This design was run with a modified .lib file in place of the original IHP SG13G2 PDK's. Gate delays, capacitances and power were changed (see the excerpt below), so these are not the results of the original IHP SG13G2. The PDK's .lef, .gds and wire RC files are unchanged.

$ cat src/rtl/tdm_demux_rx.sv
// Purpose : receive side of a 2:1 bit-serial TDM link; steers each bit to the channel
//           named by din_sel and assembles LSB-first words per channel.
// Latency : a word is presented one clock after its final bit is sampled.
// Backpr. : one-word output register per channel; a word completing while that channel is
//           full and not ready is dropped and flagged in the sticky ovf bit.
//
// Ports
//   clk, rst_n              clock (rising edge), asynchronous active-low reset
//   din, din_sel            serial bit and its channel (0 = ch0, 1 = ch1)
//   din_valid, din_sync     bit qualifier; sync marks bit 0 of a new word
//   chN_data/valid/ready    per-channel word output with valid/ready handshake
//   ovf, ovf_clr            sticky per-channel overflow flags and their clear
module tdm_demux_rx #(
  parameter int WIDTH = 8
) (
  input  logic             clk,
  input  logic             rst_n,
  input  logic             din,
  input  logic             din_sel,
  input  logic             din_valid,
  input  logic             din_sync,
  output logic [WIDTH-1:0] ch0_data,
  output logic             ch0_valid,
  input  logic             ch0_ready,
  output logic [WIDTH-1:0] ch1_data,
  output logic             ch1_valid,
  input  logic             ch1_ready,
  output logic [1:0]       ovf,
  input  logic             ovf_clr
);

  // Bit counter only has to hold 0..WIDTH-1.
  localparam int CW = (WIDTH > 2) ? $clog2(WIDTH) : 1;

  typedef enum logic {
    EMPTY = 1'b0,
    FULL  = 1'b1
  } ostate_t;

  logic [1:0] ready_v;
  logic [1:0] ovf_set_v;
  logic [1:0] ovf_q;

  assign ready_v = {ch1_ready, ch0_ready};

  for (genvar c = 0; c < 2; c++) begin : g_ch
    logic             hit;
    logic             done;
    logic             load;
    logic             ovf_set;
    logic [CW-1:0]    cnt_q;
    logic [CW-1:0]    pos;
    // The top bit never needs storing: it arrives together with completion and is
    // taken straight from din when the output register loads.
    logic [WIDTH-2:0] shreg_q;
    logic [WIDTH-1:0] data_q;
    ostate_t          state_q;
    ostate_t          state_d;

    assign hit  = din_valid && (din_sel == 1'(c));
    // A sync bit always lands at position 0, abandoning any partial word silently.
    assign pos  = din_sync ? '0 : cnt_q;
    assign done = hit && (pos == CW'(WIDTH - 1));

    // Assembly: shift register and bit counter only move on a bit for this channel.
    always_ff @(posedge clk or negedge rst_n) begin
      if (!rst_n) begin
        shreg_q <= '0;
        cnt_q   <= '0;
      end else if (hit) begin
        if (!done) begin
          shreg_q[pos] <= din;
        end
        cnt_q <= done ? '0 : pos + CW'(1);
      end
    end

    // Output state machine: next state and load/overflow decisions.
    always_comb begin
      state_d = state_q;
      load    = 1'b0;
      ovf_set = 1'b0;
      case (state_q)
        EMPTY: begin
          if (done) begin
            state_d = FULL;
            load    = 1'b1;
          end
        end
        FULL: begin
          if (done) begin
            // Draining in the same cycle frees the register for the new word;
            // otherwise the held word wins and the new one is lost.
            if (ready_v[c]) begin
              load = 1'b1;
            end else begin
              ovf_set = 1'b1;
            end
          end else if (ready_v[c]) begin
            state_d = EMPTY;
          end
        end
        default: begin
          state_d = EMPTY;
        end
      endcase
    end

    always_ff @(posedge clk or negedge rst_n) begin
      if (!rst_n) begin
        state_q <= EMPTY;
        data_q  <= '0;
      end else begin
        state_q <= state_d;
        if (load) begin
          data_q <= {din, shreg_q};
        end
      end
    end

    assign ovf_set_v[c] = ovf_set;
  end

  // Sticky overflow flags; a new overflow takes priority over a clear.
  always_ff @(posedge clk or negedge rst_n) begin
    if (!rst_n) begin
      ovf_q <= '0;
    end else begin
      ovf_q <= ovf_set_v | (ovf_q & ~{2{ovf_clr}});
    end
  end

  assign ch0_data  = g_ch[0].data_q;
  assign ch0_valid = (g_ch[0].state_q == FULL);
  assign ch1_data  = g_ch[1].data_q;
  assign ch1_valid = (g_ch[1].state_q == FULL);
  assign ovf       = ovf_q;

endmodule
$ cat config.mk
export PLATFORM = ihp-sg13g2
export DESIGN_NAME = tdm_demux_rx
export DESIGN_NICKNAME = d
export VERILOG_FILES = /design/src/rtl/tdm_demux_rx.sv
export SDC_FILE = /design/constraint.sdc
export NUM_CORES = 1
export LEC_CHECK = 0
export ABC_CLOCK_PERIOD_IN_PS = 4850
export BUFFER_PORTS_ARGS = -buffer_cell sg13g2_buf_2
export CORE_MARGIN = 24
export CORE_UTILIZATION = 39
export CTS_CLUSTER_SIZE = 6
export DETAILED_ROUTE_END_ITERATION = 10
export HOLD_SLACK_MARGIN = 0.02
export LIB_FILES = /design/modified/sg13g2_stdcell_typ_1p20V_25C.lib
export PLACE_DENSITY = 0.68
export SETUP_SLACK_MARGIN = 0.02
export SYNTH_ARGS = -nofsm -noshare
export SYNTH_HDL_FRONTEND = slang
export SYNTH_SLANG_ARGS = --single-unit
$ cat constraint.sdc
create_clock -name clk -period 4.85 [get_ports clk]
set_clock_uncertainty 0.1 [all_clocks]
set_input_delay 0.97 -clock clk [delete_from_list [all_inputs] [get_ports clk]]
set_output_delay 0.97 -clock clk [all_outputs]
set_load 0.01 [all_outputs]
$ cat ihp-sg13g2_excerpts/config.mk
# Excerpt of ihp-sg13g2/config.mk
# The design's config.mk overrides what is set with ?=.
export DONT_USE_CELLS += \
sg13g2_lgcp_1 \
sg13g2_sighold \
sg13g2_slgcp_1 \
sg13g2_dfrbp_2
export IO_PLACER_V ?= Metal2
export IO_PLACER_H ?= Metal3
export CORE_MARGIN ?= 17.5
export PLACE_DENSITY ?= 0.65
export MIN_ROUTING_LAYER    ?= Metal2
export MAX_ROUTING_LAYER    ?= Metal5
$ cat ihp-sg13g2_excerpts/tech.lef
# Excerpt of ihp-sg13g2/lef/sg13g2_tech.lef
LAYER Metal1
  TYPE ROUTING ;
  DIRECTION HORIZONTAL ;
  PITCH 0.42 ;
  WIDTH 0.16 ;
END Metal1
LAYER Metal2
  TYPE ROUTING ;
  DIRECTION VERTICAL ;
  PITCH 0.48 ;
  WIDTH 0.20 ;
END Metal2
LAYER Metal3
  TYPE ROUTING ;
  DIRECTION HORIZONTAL ;
  PITCH 0.42 ;
  WIDTH 0.20 ;
END Metal3
LAYER Metal4
  TYPE ROUTING ;
  DIRECTION VERTICAL ;
  PITCH 0.48 ;
  WIDTH 0.20 ;
END Metal4
LAYER Metal5
  TYPE ROUTING ;
  DIRECTION HORIZONTAL ;
  PITCH 0.42 ;
  WIDTH 0.20 ;
END Metal5
# Excerpt of ihp-sg13g2/lef/sg13g2_stdcell.lef
SITE CoreSite
  CLASS CORE ;
  SIZE 0.48 BY 3.78 ;
END CoreSite
$ cat ihp-sg13g2_excerpts/setRC.tcl
# Excerpt of ihp-sg13g2/setRC.tcl
# Resistance in kohm and capacitance in pF, per um of wire. Final timing uses extracted values instead.
set_layer_rc -layer Metal2 -resistance 2.53519E-03 -capacitance 1.69121E-04
set_layer_rc -layer Metal3 -resistance 1.54329E-03 -capacitance 1.82832E-04
set_layer_rc -layer Metal4 -resistance 6.31424E-04 -capacitance 1.66454E-04
set_layer_rc -layer Metal5 -resistance 6.84051E-04 -capacitance 8.57431E-05
set_wire_rc -signal -resistance 2.07259E-03 -capacitance 1.73072E-04
set_wire_rc -clock -resistance 2.48603E-03 -capacitance 1.44812E-04
$ cat ihp-sg13g2_excerpts/modified/cells.lib
/* modified .lib: these are not the original PDK's values */
/* An excerpt, not the whole library; the values are the modified ones that the flow read. It holds,
   for a selection of cell families, the type with the most total area after synthesis (run 1). Some
   cells of the worst setup path after synthesis (run 1) are included. Some of that path's arcs have
   their delay table, with only the index points near the path's slews and loads. Of an arc's
   conditions, only those that set its delay on the path are kept. Further tables are examples, with
   their first few index points only. Other cells, attributes and tables are omitted. */
/* /design/modified/sg13g2_stdcell_typ_1p20V_25C.lib (modified) */
library (sg13g2_stdcell_typ_1p20V_25C) {
  delay_model : table_lookup;
  capacitive_load_unit (1,pf);
  leakage_power_unit : "1pW";
  time_unit : "1ns";
  voltage_unit : "1V";
  nom_voltage : 1.2;
  power_lut_template (POWER_7x7ds1) {
    variable_1 : input_transition_time;
    variable_2 : total_output_net_capacitance;
  }
  lu_table_template (TIMING_DELAY_7x7ds1) {
    variable_1 : input_net_transition;
    variable_2 : total_output_net_capacitance;
  }
  power_lut_template (passive_POWER_7x1ds1) {
    variable_1 : input_transition_time;
  }
  cell (sg13g2_a21oi_1) {
    area : 9.072;
    cell_leakage_power : 99.595;
    pin (Y) {
      direction : "output";
      function : "!((A1*A2)+B1)";
      max_capacitance : 0.3;
      timing () {
        related_pin : "A1";
        timing_sense : negative_unate;
        timing_type : combinational;
        cell_rise (TIMING_DELAY_7x7ds1) {
          index_1 ("0.0186, 0.0966, 0.174");
          index_2 ("0.001, 0.0234, 0.039");
          values ( \
            "0.0572304, 0.218018, 0.327858", \
            "0.0886303, 0.257618, 0.367975", \
            "0.105819, 0.290911, 0.402673" \
          );
        }
      }
    }
    pin (A1) {
      direction : "input";
      capacitance : 0.00355643;
    }
    pin (A2) {
      direction : "input";
      capacitance : 0.0035984;
    }
    pin (B1) {
      direction : "input";
      capacitance : 0.00339638;
    }
  }
  cell (sg13g2_and2_1) {
    area : 9.072;
    cell_leakage_power : 110.088;
    pin (X) {
      direction : "output";
      function : "(A*B)";
      max_capacitance : 0.3;
      timing () {
        related_pin : "A";
        timing_sense : positive_unate;
        timing_type : combinational;
        cell_rise (TIMING_DELAY_7x7ds1) {
          index_1 ("0.0186, 0.0966, 0.174");
          index_2 ("0.001, 0.0234, 0.039");
          values ( \
            "0.0669605, 0.136433, 0.180573", \
            "0.0994721, 0.169927, 0.213991", \
            "0.120807, 0.192097, 0.236388" \
          );
        }
      }
    }
    pin (A) {
      direction : "input";
      capacitance : 0.00282224;
    }
    pin (B) {
      direction : "input";
      capacitance : 0.00281509;
    }
  }
  cell (sg13g2_buf_4) {
    area : 14.5152;
    pin (X) {
      direction : "output";
      function : "A";
      max_capacitance : 1.2;
      timing () {
        related_pin : "A";
        timing_sense : positive_unate;
        timing_type : combinational;
        cell_fall (TIMING_DELAY_7x7ds1) {
          index_1 ("0.0186, 0.0966");
          index_2 ("0.001, 0.0936");
          values ( \
            "0.11802, 0.239361", \
            "0.188707, 0.311954" \
          );
        }
      }
    }
    pin (A) {
      direction : "input";
      capacitance : 0.00433152;
    }
  }
  cell (sg13g2_buf_8) {
    area : 23.5872;
    cell_leakage_power : 831.228;
    pin (X) {
      direction : "output";
      function : "A";
      max_capacitance : 2.4;
    }
    pin (A) {
      direction : "input";
      capacitance : 0.010022;
    }
  }
  cell (sg13g2_dfrbpq_1) {
    area : 48.9888;
    cell_leakage_power : 755.564;
    pin (Q) {
      direction : "output";
      function : "IQ";
      max_capacitance : 0.3;
      timing () {
        related_pin : "CLK";
        timing_sense : non_unate;
        timing_type : rising_edge;
        cell_rise (TIMING_DELAY_7x7ds1) {
          index_1 ("0.0186, 0.0966");
          index_2 ("0.001, 0.0234");
          values ( \
            "0.29543, 0.418741", \
            "0.366439, 0.490837" \
          );
        }
      }
    }
    pin (CLK) {
      direction : "input";
      capacitance : 0.00312974;
      internal_power () {
        rise_power (passive_POWER_7x1ds1) {
          index_1 ("0.0186, 0.0966");
          values ( \
            "0.0174539, 0.0168436" \
          );
        }
      }
    }
    pin (D) {
      direction : "input";
      capacitance : 0.00160417;
    }
    pin (RESET_B) {
      direction : "input";
      capacitance : 0.00574793;
    }
    ff (IQ,IQN) {
      clear : "RESET_B'";
      clocked_on : "CLK";
      next_state : "D";
    }
  }
  cell (sg13g2_inv_1) {
    area : 5.4432;
    cell_leakage_power : 86.9444;
    pin (Y) {
      direction : "output";
      function : "!(A)";
      max_capacitance : 0.3;
      timing () {
        related_pin : "A";
        timing_sense : negative_unate;
        timing_type : combinational;
        cell_rise (TIMING_DELAY_7x7ds1) {
          index_1 ("0.0186, 0.0966, 0.174");
          index_2 ("0.001, 0.0234, 0.039");
          values ( \
            "0.0361939, 0.149419, 0.225521", \
            "0.0701068, 0.224187, 0.303322", \
            "0.0870484, 0.283413, 0.371777" \
          );
        }
      }
    }
    pin (A) {
      direction : "input";
      capacitance : 0.00326889;
    }
  }
  cell (sg13g2_mux2_1) {
    area : 18.144;
    cell_leakage_power : 298.07;
    pin (X) {
      direction : "output";
      function : "(!S*A0)+(S*A1)";
      max_capacitance : 0.3;
      timing () {
        related_pin : "S";
        timing_sense : negative_unate;
        timing_type : combinational;
        when : "(A0 * !A1)";
        cell_fall (TIMING_DELAY_7x7ds1) {
          index_1 ("0.3294, 0.6408, 1.263");
          index_2 ("0.001, 0.0234, 0.039");
          values ( \
            "0.221544, 0.286865, 0.3228", \
            "0.265733, 0.331078, 0.367107", \
            "0.326936, 0.392991, 0.428982" \
          );
        }
      }
      internal_power () {
        related_pin : "S";
        rise_power (POWER_7x7ds1) {
          index_1 ("0.0186, 0.0966, 0.174");
          index_2 ("0.001, 0.0234, 0.039");
          values ( \
            "0.0084414, 0.00879535, 0.00882093", \
            "0.00835645, 0.00869246, 0.00874677", \
            "0.00832743, 0.0085976, 0.00865489" \
          );
        }
      }
    }
    pin (A0) {
      direction : "input";
      capacitance : 0.00308641;
    }
    pin (A1) {
      direction : "input";
      capacitance : 0.00320192;
    }
    pin (S) {
      direction : "input";
      capacitance : 0.00560584;
    }
  }
  cell (sg13g2_nand2b_1) {
    area : 9.072;
    cell_leakage_power : 126.046;
    pin (Y) {
      direction : "output";
      function : "!(!A_N*B)";
      max_capacitance : 0.3;
      timing () {
        related_pin : "A_N";
        timing_sense : positive_unate;
        timing_type : combinational;
        cell_fall (TIMING_DELAY_7x7ds1) {
          index_1 ("0.0186, 0.0966, 0.174");
          index_2 ("0.001, 0.0234");
          values ( \
            "0.102746, 0.260245", \
            "0.155567, 0.314039", \
            "0.188338, 0.347296" \
          );
        }
      }
    }
    pin (A_N) {
      direction : "input";
      capacitance : 0.00273546;
    }
    pin (B) {
      direction : "input";
      capacitance : 0.00369095;
    }
  }
  cell (sg13g2_nor4_1) {
    area : 10.8864;
    cell_leakage_power : 83.7999;
    pin (Y) {
      direction : "output";
      function : "!(A+B+C+D)";
      max_capacitance : 0.3;
      internal_power () {
        related_pin : "D";
        rise_power (POWER_7x7ds1) {
          index_1 ("0.0186, 0.0966");
          index_2 ("0.001, 0.0234, 0.039");
          values ( \
            "0.00437452, 0.00474706, 0.00473285", \
            "0.00416937, 0.00446636, 0.00450358" \
          );
        }
      }
    }
    pin (A) {
      direction : "input";
      capacitance : 0.00337503;
    }
    pin (B) {
      direction : "input";
      capacitance : 0.00339339;
    }
    pin (C) {
      direction : "input";
      capacitance : 0.00335873;
    }
    pin (D) {
      direction : "input";
      capacitance : 0.00320083;
    }
  }
  cell (sg13g2_nor4_2) {
    area : 21.7728;
    pin (Y) {
      direction : "output";
      function : "!(A+B+C+D)";
      max_capacitance : 0.6;
      timing () {
        related_pin : "B";
        timing_sense : negative_unate;
        timing_type : combinational;
        cell_rise (TIMING_DELAY_7x7ds1) {
          index_1 ("0.0186, 0.0966");
          index_2 ("0.001, 0.0468");
          values ( \
            "0.118106, 0.423142", \
            "0.146267, 0.452778" \
          );
        }
      }
    }
    pin (A) {
      direction : "input";
      capacitance : 0.00650753;
    }
    pin (B) {
      direction : "input";
      capacitance : 0.00646039;
    }
    pin (C) {
      direction : "input";
      capacitance : 0.00640943;
    }
    pin (D) {
      direction : "input";
      capacitance : 0.00625339;
    }
  }
  cell (sg13g2_o21ai_1) {
    area : 9.072;
    cell_leakage_power : 135.505;
    pin (Y) {
      direction : "output";
      function : "!((A1+A2)*B1)";
      max_capacitance : 0.3;
      timing () {
        related_pin : "A1";
        timing_sense : negative_unate;
        timing_type : combinational;
        cell_rise (TIMING_DELAY_7x7ds1) {
          index_1 ("0.0186, 0.0966");
          index_2 ("0.001, 0.0234");
          values ( \
            "0.115636, 0.386875", \
            "0.164953, 0.442935" \
          );
        }
      }
    }
    pin (A1) {
      direction : "input";
      capacitance : 0.00337155;
    }
    pin (A2) {
      direction : "input";
      capacitance : 0.0033406;
    }
    pin (B1) {
      direction : "input";
      capacitance : 0.00320963;
    }
  }
  cell (sg13g2_or4_1) {
    area : 14.5152;
    cell_leakage_power : 129.073;
    pin (X) {
      direction : "output";
      function : "(A+B+C+D)";
      max_capacitance : 0.3;
      timing () {
        related_pin : "A";
        timing_sense : positive_unate;
        timing_type : combinational;
        cell_rise (TIMING_DELAY_7x7ds1) {
          index_1 ("0.0186, 0.0966, 0.174");
          index_2 ("0.001, 0.0234");
          values ( \
            "0.102676, 0.20853", \
            "0.168158, 0.273779", \
            "0.213406, 0.320905" \
          );
        }
      }
    }
    pin (A) {
      direction : "input";
      capacitance : 0.00300191;
    }
    pin (B) {
      direction : "input";
      capacitance : 0.00289669;
    }
    pin (C) {
      direction : "input";
      capacitance : 0.00285869;
    }
    pin (D) {
      direction : "input";
      capacitance : 0.00276346;
    }
  }
}
Results with the modified .lib:
**Word level (Yosys, flattened, before mapping)**

Index checks and enable logic that the tools add are counted.

- $lt $le $gt $ge: 4
- Equal/unequal tests: 2
- Reductions and logical operators: 8
- $add $sub $neg: 2
- Multiplexer cells: 28
- Bitwise operators: 8

Operator list:

| cell | count |
|---|---|
| $mux W1 | 16 |
| $bwmux W7 | 2 |
| $mux W3 | 4 |
| $lt A3 B4 Y1 const B | 2 |
| $pmux W1 S2 | 4 |
| $add A3 B1 Y3 const B | 2 |
| $demux W1 S3 | 2 |
| $eq A3 B3 Y1 const B | 2 |
| $ge A3 B1 Y1 const B | 2 |
| $logic_and A1 B1 Y1 | 6 |
| $not A1 Y1 | 5 |
| $reduce_and A2 Y1 | 2 |
| $and A2 B2 Y2 | 1 |
| $not A2 Y2 | 1 |
| $or A2 B2 Y2 | 1 |

- Output and inout port bits: 20
- Word-level logic and storage cells: 61
- Flip-flop bits (word level): 40

**Depth between registers and ports, before layout**

Gate-level depths: netlist (run 1).

- Depth in word-level cells: 6
- Gate-level depth with buffers: 4
- Depth with buffers taken out: 3

**Worst setup path before layout (run 1)**

Ideal clock, no wire load.

- Path kind: in2reg
- Start: input port din_sync
- End: register g_ch[0].data_q[7] (netlist: ch0_data[7])
- Data arrival time: 1.978 ns
- Required time: 4.516 ns
- Slack: 2.538 ns
- Cell stages on the path: 4
- Setup time: 0.234 ns
- Cell sequence: nand2b_1 buf_4 nor4_2 mux2_1

- Cells in the longest elaborated chain, start to end: 5
- Elaborated cells on any way between the ends: 6

RTL lines:

| what | RTL line | RTL |
|---|---|---|
| from (decl) | 21 | `input logic din_sync,` |
| $mux W3 * | 62 | `assign pos = din_sync ? '0 : cnt_q;` |
| $eq A3 B3 Y1 * | 63 | `assign done = hit && (pos == CW'(WIDTH - 1));` |
| $logic_and A1 B1 Y1 * | 63 |  |
| $mux W1 (on tied branches) | 91, 85 |  |
| $pmux W1 S2 * | 83 | `case (state_q)` |
| to (signal assigned) | 116 | `data_q <= {din, shreg_q};` |
| to (decl) | 56 | `logic [WIDTH-1:0] data_q;` |

Every way passes the cells marked *; elsewhere a longest branch is shown, timed or not.
A chain may end at the register's enable or synchronous reset.

**Worst setup path after layout (run 1)**

- Start: input port din_sync
- End: register g_ch[0].data_q[5] (netlist: ch0_data[5])

Same word-level chain as after synthesis.

**Cells and area after synthesis (run 1), for the excerpt's cell types**

Cells by type:

| cell | count | total area (um2) |
|---|---|---|
| dfrbpq_1 | 40 | 1959.6 |
| mux2_1 | 33 | 598.8 |
| nor4_1 | 10 | 108.9 |
| nand2b_1 | 11 | 99.8 |
| buf_8 | 2 | 47.2 |
| o21ai_1 | 5 | 45.4 |
| a21oi_1 | 3 | 27.2 |
| nor4_2 | 1 | 21.8 |
| buf_4 | 1 | 14.5 |
| or4_1 | 1 | 14.5 |
| inv_1 | 2 | 10.9 |
| and2_1 | 1 | 9.1 |
| types not in the excerpt (11) | 25 | 235.8 |
| total | 135 | 3193.3 |

**Cell delays on the worst setup path before layout (run 1)**

Ideal clock, no wire load.

- Path kind: in2reg
- Arrival at the input port: 0.9700 ns

Arcs:

| cell | pins | edges | input transition (ns) | output load (pF) | arc delay (ns) |
|---|---|---|---|---|---|
| nand2b_1 | A_N to Y | fall to fall | 0.0000 | 0.0042 | 0.1122 |
| buf_4 | A to X | fall to fall | 0.0642 | 0.0401 | 0.2111 |
| nor4_2 | B to Y | fall to rise | 0.0868 | 0.0453 | 0.4388 |
| mux2_1 | S to X | rise to fall | 0.4853 | 0.0016 | 0.2455 |

- Data arrival time: 1.9775 ns
- Required time: 4.5156 ns
- Slack: 2.5381 ns

Results with the modified .lib:
==> results of run 1 <==
## flip-flops by register name, indices dropped and copies added, names as in the netlist
register	count
g_ch.cnt_q	6
ovf	2
ch1_data	8
ch0_data	8
ch1_valid	1
g_ch.shreg_q	14
ch0_valid	1
## logic make-up (layout without fill, tap and decap cells)
kind of cell | after synthesis | count (layout) | synth area share
compound gates | 10 | 10 | 0.03010
buf+inv | 7 | 52 | 0.02727
flops | 40 | 40 | 0.6136
mux | 33 | 33 | 0.1875
simple gates | 45 | 45 | 0.1415
## Yosys cell counts, types with 2 or more instances
master    count  area share
o21ai_1       5       0.014
a21oi_1       3      0.0085
mux2_1       33        0.19
nand4_1       2      0.0068
nand2_1       6       0.014
dfrbpq_1     40        0.61
buf_1         2      0.0045
nor3_1        3      0.0085
inv_1         2      0.0034
nand2b_1     11       0.031
buf_8         2       0.015
nor2b_1       6       0.017
nor4_1       10       0.034
## cell type report
class	count	area, µm²
multi-input combinational	88	1147
timing repair buffer	41	348.4
sequential	40	1960
inverter	2	10.89
clock buffer	9	130.6
fill	451	4249
## where the power goes
part           switching (µW)  internal, µW
logic                    60.0          74.9
registers                43.0           887
clock network            74.8          75.1
## per-stage QoR
stage	hold WS, ps	instances
3_3_place_gp	398.1	171
3_5_place_dp	405.9	171
6_report	445.8	180
5_1_grt	467.0	180
2_1_floorplan	387.8	135
4_1_cts	449.9	180
## worst register-to-register path: cells and delay by family (launching register included)
family / cells / stage delay (ps)
multiplexers: 1 / 280
flip-flops: 1 / 560
AND/OR/NAND/NOR: 2 / 990
## worst paths after layout
check / startpoint / slack (ps) / end / depth (start not counted)
setup / recovery: din_sync / 2270 / ch0_data[5] / 5
hold / removal: g_ch[0].shreg_q[4] / 450 / ch0_data[4] / 1
setup reg to reg: g_ch[0].cnt_q[1] / 2700 / ch0_data[5] / 3
hold reg to reg: g_ch[0].shreg_q[4] / 450 / ch0_data[4] / 1
max in group asynchronous: rst_n / 2680 / ovf[1] / 3
min in group asynchronous: rst_n / 800 / g_ch[1].shreg_q[0] / 1
## routing by layer
| layer | track usage | up-vias | wire [µm] |
|---|---|---|---|
| Metal5 | 0 | - | 0 |
| Metal4 | 0 | 0 | 104 |
| Metal3 | 0.05732 | 36 | 2235 |
| Metal2 | 0.1018 | 527 | 2935 |
| Metal1 | - | 615 | - |
## layout by cell type (no fill, tap or decap), drive strengths merged
| cell type | instances |
|---|---|
| nand4 | 2 |
| and2 | 1 |
| a21oi | 3 |
| mux2 | 33 |
| nor2b | 6 |
| a21o | 1 |
| nor3 | 4 |
| or2 | 1 |
| inv | 2 |
| nor4 | 11 |
| nand3b | 1 |
| nand2 | 6 |
| dfrbpq | 40 |
| a22oi | 1 |
| or4 | 1 |
| o21ai | 5 |
| or3 | 1 |
| buf | 50 |
| nand2b | 11 |
==> summary.md, run 1 <==
| Metric | Value |
|---|---|
| Full die area | 0.01918 mm² |
| Largest fanout on the critical path | 8 |
| Routability Congestion | 0.4970 |
| Gr usage total | 0.03848 |
| Post-synthesis cell type count | 23 |
| Num rows | 23 |
| Syn avg cell area | 23.65 µm² |
| DP Wirelength | 4182 µm |
| Worst EP required | 5040 ps |
| Port bufs | 28 |
| Latest clock arrival within the worst-skew pair | 500 ps |
| Final Util | 0.4584 |
| CP top delay family | simple AND/OR/NAND/NOR gates |
| Antenna violation net count after detailed routing | 0 |
| Drt via density | 6.544 |
| Die width | 138.5 µm |
| Initial Util | 0.4070 |
| WL final | 5274 µm |
| Net Count, Synth | 144 |
| Post-CTS setup buffer count | 0 |
| Initial antenna violation count | 0 |
| Synthesized area | 0.003193 mm² |
| Final Cell Area | 0.003596 mm² |
| Final setup fails | 0 |
| Synth Flop Type | dfrbpq_1 |
| CP Cell Sequence | buf_2 -> nand2b_1 -> buf_1 -> nor4_2 -> mux2_1 |
| Htree depth | 3 |
| Critical path arrival | 2770 ps |
| TAP cells | 0 |
| Max VDD drop | 1.865 mV |
| Max-fanout violation count | 0 |
| CTS tree | done |
| Post-Syn Instances | 135 |
| CP max-delay cell | nor4_2 |
| Remaining DRCs | 0 |
| DRT Pass-1 Iters | 4 |
| Reg clk slew, reported paths | 80 ps |
| Tmin final | 2582 ps |
| RSZ-0062 raised after global routing | false |
| Final period util | 0.5324 |
| Max Cap Viol | 0 |
| Setup ws final | 2268 ps |
| I/O pins | 29 |
| Ratio of cells with drive above 1 in the final layout | 0.2167 |
| Vias in the first global route | 1232 |
| Die Span Y | 138.5 µm |
| Cts-stage hold buffer count | 0 |
| CTS resizes | 0 |
| WS Path Type | input port to register |
| Tot Pwr | 1215 µW |
| Total grt overflow | 0 |
| First-pass GRT wire length | 8092 µm |
| # diodes | 0 |
| DR WL/cell | 29.30 µm |
| Status | finished, final reports clean |
| Register area share after synthesis | 0.6136 |
| Root Driver | buf_4 |
| Max Fclk | 0.3873 GHz |
| Tightest Pin Transition | 641.0 ps |
| Post-layout nets | 191 |
| Max-slew headroom | 0.7444 |
| CP Capture Type | register |
| Area Growth Syn to Fin | 12.61% |
| Worst slack, placed | 1763 ps |
| Placed inst area | 0.003466 mm² |
| Worst Hold Class | register to register |
| 1st-iter DRT viols | 64 |
| Slew Limit Fails | 0 |
| Via count | 1178 |
| Buffer and inverter count on the worst path | 2 |
| Type of origin of the critical path | input port |
| Worst path max stage delay | 590 ps |
| Lkg Pwr | 0.2641 µW |
| Inserted Clock Buffers | 9 |
| Pwr Density | 337.8 mW/mm² |
| Hold Violations, Final | 0 |
| Synth Warn # | 1 |
| Yosys reg bits | 40 |
| Setup TNS | 0 ps |
| CTS Buffer Depth | 2 |
| Core Region | 0.007845 mm² |
| Num Clock Sinks | 40 |
| Largest net degree at the start of global routing | 9 |
(Power assumes the default switching activity.)
==> inputs of run 2 (changes only) <==
--- a/config.mk
+++ b/config.mk
@@ -5,7 +5,7 @@
 export SDC_FILE = /design/constraint.sdc
 export NUM_CORES = 1
 export LEC_CHECK = 0
-export ABC_CLOCK_PERIOD_IN_PS = 4850
+export ABC_CLOCK_PERIOD_IN_PS = 2300
 export BUFFER_PORTS_ARGS = -buffer_cell sg13g2_buf_2
 export CORE_MARGIN = 24
 export CORE_UTILIZATION = 39
@@ -13,7 +13,7 @@
 export DETAILED_ROUTE_END_ITERATION = 10
 export HOLD_SLACK_MARGIN = 0.02
 export LIB_FILES = /design/modified/sg13g2_stdcell_typ_1p20V_25C.lib
-export PLACE_DENSITY = 0.68
+export PLACE_DENSITY = 0.7
 export SETUP_SLACK_MARGIN = 0.02
 export SYNTH_ARGS = -nofsm -noshare
 export SYNTH_HDL_FRONTEND = slang
==> constraint.sdc (replaced) <==
create_clock -name clk -period 2.3 [get_ports clk]
set_clock_uncertainty 0.1 [all_clocks]
set_input_delay 0.46 -clock clk [delete_from_list [all_inputs] [get_ports clk]]
set_output_delay 0.46 -clock clk [all_outputs]
set_load 0.01 [all_outputs]
Results with the modified .lib:
==> run 2 against run 1 <==
Compared with the run above: critical path depth fell by 1; setup slack lost 2000 ps; via count grew 2.5%; global-route usage rose by 0.062 points; final cell count rose by 2.2%; worst hold slack got worse by 300 ps; total power is 110% higher; non-clock buffer count is 4 higher; register-to-register slack worse by 2500 ps; utilization grew 0.69 points; largest cell class unchanged; highest routed layer unchanged.
==> summary.md, run 2 (synthesis results as in run 1) <==
| Metric | Value |
|---|---|
| 1st-iter DRT viols | 68 |
| CTS tree | done |
| Initial antenna violation count | 0 |
| Lkg Pwr | 0.2620 µW |
| Inserted Clock Buffers | 9 |
| Latest clock arrival within the worst-skew pair | 500 ps |
| Htree depth | 3 |
| Area Growth Syn to Fin | 14.32% |
| Worst Hold Class | input port to register |
| Final period util | 0.8938 |
| Port bufs | 28 |
| Root Driver | buf_4 |
| Max Cap Viol | 0 |
| Hold Violations, Final | 0 |
| First-pass GRT wire length | 8294 µm |
| Routability Congestion | 0.4993 |
| Post-layout nets | 195 |
| Slew Limit Fails | 0 |
| Via count | 1208 |
| FF-to-FF path depth | 4 |
| Final setup fails | 0 |
| CP max-delay cell | dfrbpq_1 |
| Initial Util | 0.4070 |
| Worst r2r dst | ch0_data[7] |
| Full die area | 0.01918 mm² |
| CP Capture Type | register |
| WL final | 5259 µm |
| DR WL/cell | 28.58 µm |
| CTS Buffer Depth | 2 |
| Tmin final | 2056 ps |
| Max Fclk | 0.4864 GHz |
| Vias in the first global route | 1258 |
| Most frequent cells in the layout | dfrbpq_1, mux2_1, buf_2 |
| R2R Path Start | g_ch[0].cnt_q[1] |
| Worst path max stage delay | 570 ps |
| Cts-stage hold buffer count | 0 |
| CP Cell Sequence | nand2_1 -> nor4_2 -> buf_4 -> mux2_1 |
| Buffer and inverter count on the worst path | 1 |
| Max VDD drop | 5.255 mV |
| Num Clock Sinks | 40 |
| Critical path arrival | 2240 ps |
| Metal3 Routed Length | 2446 µm |
| Crit path capture | ch0_data[7] |
| Placed inst area | 0.003520 mm² |
| Num rows | 23 |
| TAP cells | 0 |
| Ratio of cells with drive above 1 in the final layout | 0.2283 |
| # diodes | 0 |
| Metal4 wire len | 56 µm |
| Gr usage total | 0.03910 |
| Remaining DRCs | 0 |
| Worst EP required | 2480 ps |
| Max FFs per register | 14 |
| Reg2Reg Setup Slack | 240 ps |
| Setup TNS | 0 ps |
| Largest net degree at the start of global routing | 9 |
| WL Metal2 | 2757 µm |
| Largest fanout on the critical path | 8 |
| Commonest non-fill, non-tap cell in the layout | dfrbpq_1 |
| Worst path depth | 4 |
| Die Span Y | 138.5 µm |
| Type of origin of the critical path | register |
| DP Wirelength | 4089 µm |
| Final Cell Area | 0.003651 mm² |
| Reg with most FFs | g_ch.shreg_q |
| Core Region | 0.007845 mm² |
| Max-slew headroom | 0.8125 |
| Die width | 138.5 µm |
| Status | finished, final reports clean |
| Hold_ws | 149.0 ps |
| Worst Setup SP | g_ch[0].cnt_q[1] |
| WS Path Type | register to register |
| I/O pins | 29 |
| RSZ-0062 raised after global routing | false |
| Antenna violation net count after detailed routing | 0 |
| Drt via density | 6.565 |
| Post-CTS setup buffer count | 0 |
| Reg clk slew, reported paths | 90 ps |
| Tightest Pin Transition | 470.2 ps |
| Total grt overflow | 0 |
| Pwr Density | 703.0 mW/mm² |
| Max-fanout violation count | 0 |
| DRT Pass-1 Iters | 4 |
| # fillers | 456 |
| CP top delay family | simple AND/OR/NAND/NOR gates |
| CTS resizes | 0 |
-- run 2: cell types whose count changed in the layout (fill, tap and decap cells not counted) --
cell,delta
buf_4,+1
buf_2,+1
buf_1,+1
buf_8,+1
-- run 2: how the worst min path moves through the flow --
| stage | startpoint | to | slack, ps | cells after the start |
|---|---|---|---|---|
| after floorplan | g_ch[1].shreg_q[4] | g_ch[1].shreg_q[4] | 390 | 1 |
| after global routing | ovf_clr | ovf[0] | 130 | 3 |
| after detailed placement | ch1_data[1] | ch1_data[1] | 410 | 1 |
| final | ovf_clr | ovf[0] | 150 | 3 |
| after global placement | g_ch[1].shreg_q[3] | ch1_data[3] | 400 | 1 |
| after CTS | ovf_clr | ovf[0] | 140 | 3 |
-- run 2: final cells by class --
class / instances / area (µm²) / share of cell area
clock buffer: 9 / 130.6 / 0.03579
inverter: 2 / 10.89 / 0.002982
multi-input combinational: 88 / 1147 / 0.3141
sequential: 40 / 1960 / 0.5368
timing repair buffer: 45 / 402.8 / 0.1103
-- run 2: power by group --
part | total (µW) | internal, µW | switching (µW)
clock network | 316 | 158 | 158
logic | 291 | 164 | 127
registers | 1960 | 1870 | 89.1
total | 2570 | 2190 | 374
-- run 2: worst reg2reg max path: stages, from the launching register on --
cell      delay (ps)
dfrbpq_1         570
nand2_1          410
nor4_2           220
buf_4            350
mux2_1           190
-- run 2: through the flow --
stage	total power (µW)	std cells	utilization	worst slack [ps]
finish	2566	184	0.4653	244.2
floorplan	2177	135	-	477.3
global placement	2276	175	0.4487	194.9
global route	2643	184	0.4653	111.2
CTS	2580	184	0.4653	261.2
detailed placement	2292	175	0.4487	163.8
-- run 2: routing by layer --
layer / up-vias / part of all wire / global-route usage
Metal1: 620 / - / -
Metal2: 574 / 0.52 / 0.09800
Metal3: 14 / 0.47 / 0.06243
Metal4: 0 / 0.011 / 0
Metal5: - / 0 / 0
==> inputs of run 3 (changes only) <==
--- a/config.mk
+++ b/config.mk
@@ -5,7 +5,6 @@
 export SDC_FILE = /design/constraint.sdc
 export NUM_CORES = 1
 export LEC_CHECK = 0
-export ABC_CLOCK_PERIOD_IN_PS = 2300
 export BUFFER_PORTS_ARGS = -buffer_cell sg13g2_buf_2
 export CORE_MARGIN = 24
 export CORE_UTILIZATION = 39
@@ -13,7 +12,7 @@
 export DETAILED_ROUTE_END_ITERATION = 10
 export HOLD_SLACK_MARGIN = 0.02
 export LIB_FILES = /design/modified/sg13g2_stdcell_typ_1p20V_25C.lib
-export PLACE_DENSITY = 0.7
+export PLACE_DENSITY = 0.68
 export SETUP_SLACK_MARGIN = 0.02
 export SYNTH_ARGS = -nofsm -noshare
 export SYNTH_HDL_FRONTEND = slang
==> constraint.sdc (replaced) <==
create_clock -name clk -period 2.65 [get_ports clk]
set_clock_uncertainty 0.1 [all_clocks]
set_input_delay 0.53 -clock clk [delete_from_list [all_inputs] [get_ports clk]]
set_output_delay 0.53 -clock clk [all_outputs]
set_load 0.01 [all_outputs]
Results with the modified .lib:
==> run 3 against run 2 <==
Compared with the run above: non-clock buffer count is 3 lower; sequential share of layout area is 0.70 points higher; critical path depth decreased by 1; largest cell class unchanged; largest power group unchanged.
==> summary.md, run 3 (synthesis results as in run 1) <==
| Metric | Value |
|---|---|
| Worst EP required | 2840 ps |
| Latest clock arrival within the worst-skew pair | 490 ps |
| DP Wirelength | 4255 µm |
| Lkg Pwr | 0.2615 µW |
| Initial Util | 0.4070 |
| Largest fanout on the critical path | 8 |
| # diodes | 0 |
| Finished Layout Cells | 181 |
| Max-fanout violation count | 0 |
| Most frequent cells in the layout | dfrbpq_1, mux2_1, buf_2 |
| Pwr Density | 618.2 mW/mm² |
| Slew Limit Fails | 0 |
| Vias in the first global route | 1285 |
| Worst r2r dst | ch1_data[6] |
| I/O pins | 29 |
| Post-CTS setup buffer count | 0 |
| Critical path arrival | 2360 ps |
| Final period util | 0.8224 |
| Post-layout nets | 192 |
| Max VDD drop | 3.542 mV |
| Inserted Clock Buffers | 9 |
| Status | finished, final reports clean |
| DRT Pass-1 Iters | 4 |
| Reg with most FFs | g_ch.shreg_q |
| WL final | 5346 µm |
| Type of origin of the critical path | register |
| Full die area | 0.01918 mm² |
| Final setup fails | 0 |
| Core Region | 0.007845 mm² |
| DR WL/cell | 29.54 µm |
| Worst Hold Class | input port to register |
| WHS Endpoint | ovf[0] |
| Worst Hold Launch | ovf_clr |
| Cts-stage hold buffer count | 0 |
| Max-slew headroom | 0.7563 |
| Final Util | 0.4593 |
| Reg2Reg Setup Slack | 470 ps |
| CP Capture Type | register |
| Dpl cells | 172 |
| Largest net degree at the start of global routing | 9 |
| Tot Pwr | 2227 µW |
| CTS Buffer Depth | 2 |
| First-pass GRT wire length | 8424 µm |
| Port bufs | 28 |
| RSZ-0062 raised after global routing | false |
| Hold Violations, Final | 0 |
| Htree depth | 3 |
| Antenna violation net count after detailed routing | 0 |
| Routability Congestion | 0.4971 |
| Max Fclk | 0.4589 GHz |
| CTS tree | done |
| Total grt overflow | 0 |
| WS Path Type | register to register |
| Num Clock Sinks | 40 |
| Via count | 1196 |
| Reg clk slew, reported paths | 80 ps |
| Num rows | 23 |
| Hold Path Depth | 3 |
| Max Cap Viol | 0 |
| Remaining DRCs | 0 |
| Die Span Y | 138.5 µm |
| CTS resizes | 0 |
| 1st-iter DRT viols | 95 |
| Ratio of cells with drive above 1 in the final layout | 0.2155 |
| Gr usage total | 0.03957 |
| Initial antenna violation count | 0 |
| Max FFs per register | 14 |
| Root Driver | buf_4 |
| R2R Path Start | g_ch[1].cnt_q[2] |
| Die width | 138.5 µm |
| TAP cells | 0 |
| Area Growth Syn to Fin | 12.84% |
| Tightest Pin Transition | 611.0 ps |
| FF-to-FF path depth | 3 |
| Setup TNS | 0 ps |
| Drt via density | 6.608 |
| Commonest non-fill, non-tap cell in the layout | dfrbpq_1 |
| Tmin final | 2179 ps |
## run 3: cell count changes in the layout (fill, tap and decap cells not counted), sizes merged
cell and change:
buf -3
## run 3: critical path, stage by stage (launching register included)
cell and delay [ps]:
dfrbpq_1 550, nand4_1 530, nor3_2 540, mux2_1 260
## run 3: final cells by class
type	instances	area, µm²
inverters	2	10.89
multi-input cells	88	1147
clock buffers	9	130.6
flip-flops and latches	40	1960
repair buffers	42	355.6
fillers	458	4242
## run 3: power by group
| group | internal (µW) | total, µW | switching [µW] |
|---|---|---|---|
| logic | 138 | 250 | 112 |
| clock network | 137 | 276 | 138 |
| registers | 1620 | 1700 | 79.0 |
| total | 1900 | 2230 | 329 |
## run 3: per-layer routing
layer | vias up | wire length [µm] | track usage
Metal3 | 16 | 2318 | 0.06042
Metal1 | 614 | - | -
Metal5 | - | 0 | 0
Metal4 | 0 | 52 | 0
Metal2 | 566 | 2975 | 0.1028
## run 3: through the flow
| step | setup slack (ps) | hold slack [ps] | instance area, µm² |
|---|---|---|---|
| after floorplan | 778.1 | 387.8 | 3193 |
| after global placement | 453.8 | 395.1 | 3473 |
| after detailed placement | 386.0 | 409.1 | 3473 |
| after CTS | 504.8 | 224.7 | 3603 |
| after global routing | 333.6 | 210.1 | 3603 |
| final | 470.7 | 237.9 | 3603 |
## run 3: worst max path at each step
stage	from	to	cells after the start
global route	g_ch[0].cnt_q[1]	ch0_data[7]	3
global placement	din_sel	ch1_data[2]	4
floorplan	din_sync	ch0_data[7]	4
detailed placement	din_sel	ch1_data[0]	4
CTS	g_ch[1].cnt_q[2]	ch1_data[6]	3
finish	g_ch[1].cnt_q[2]	ch1_data[6]	3
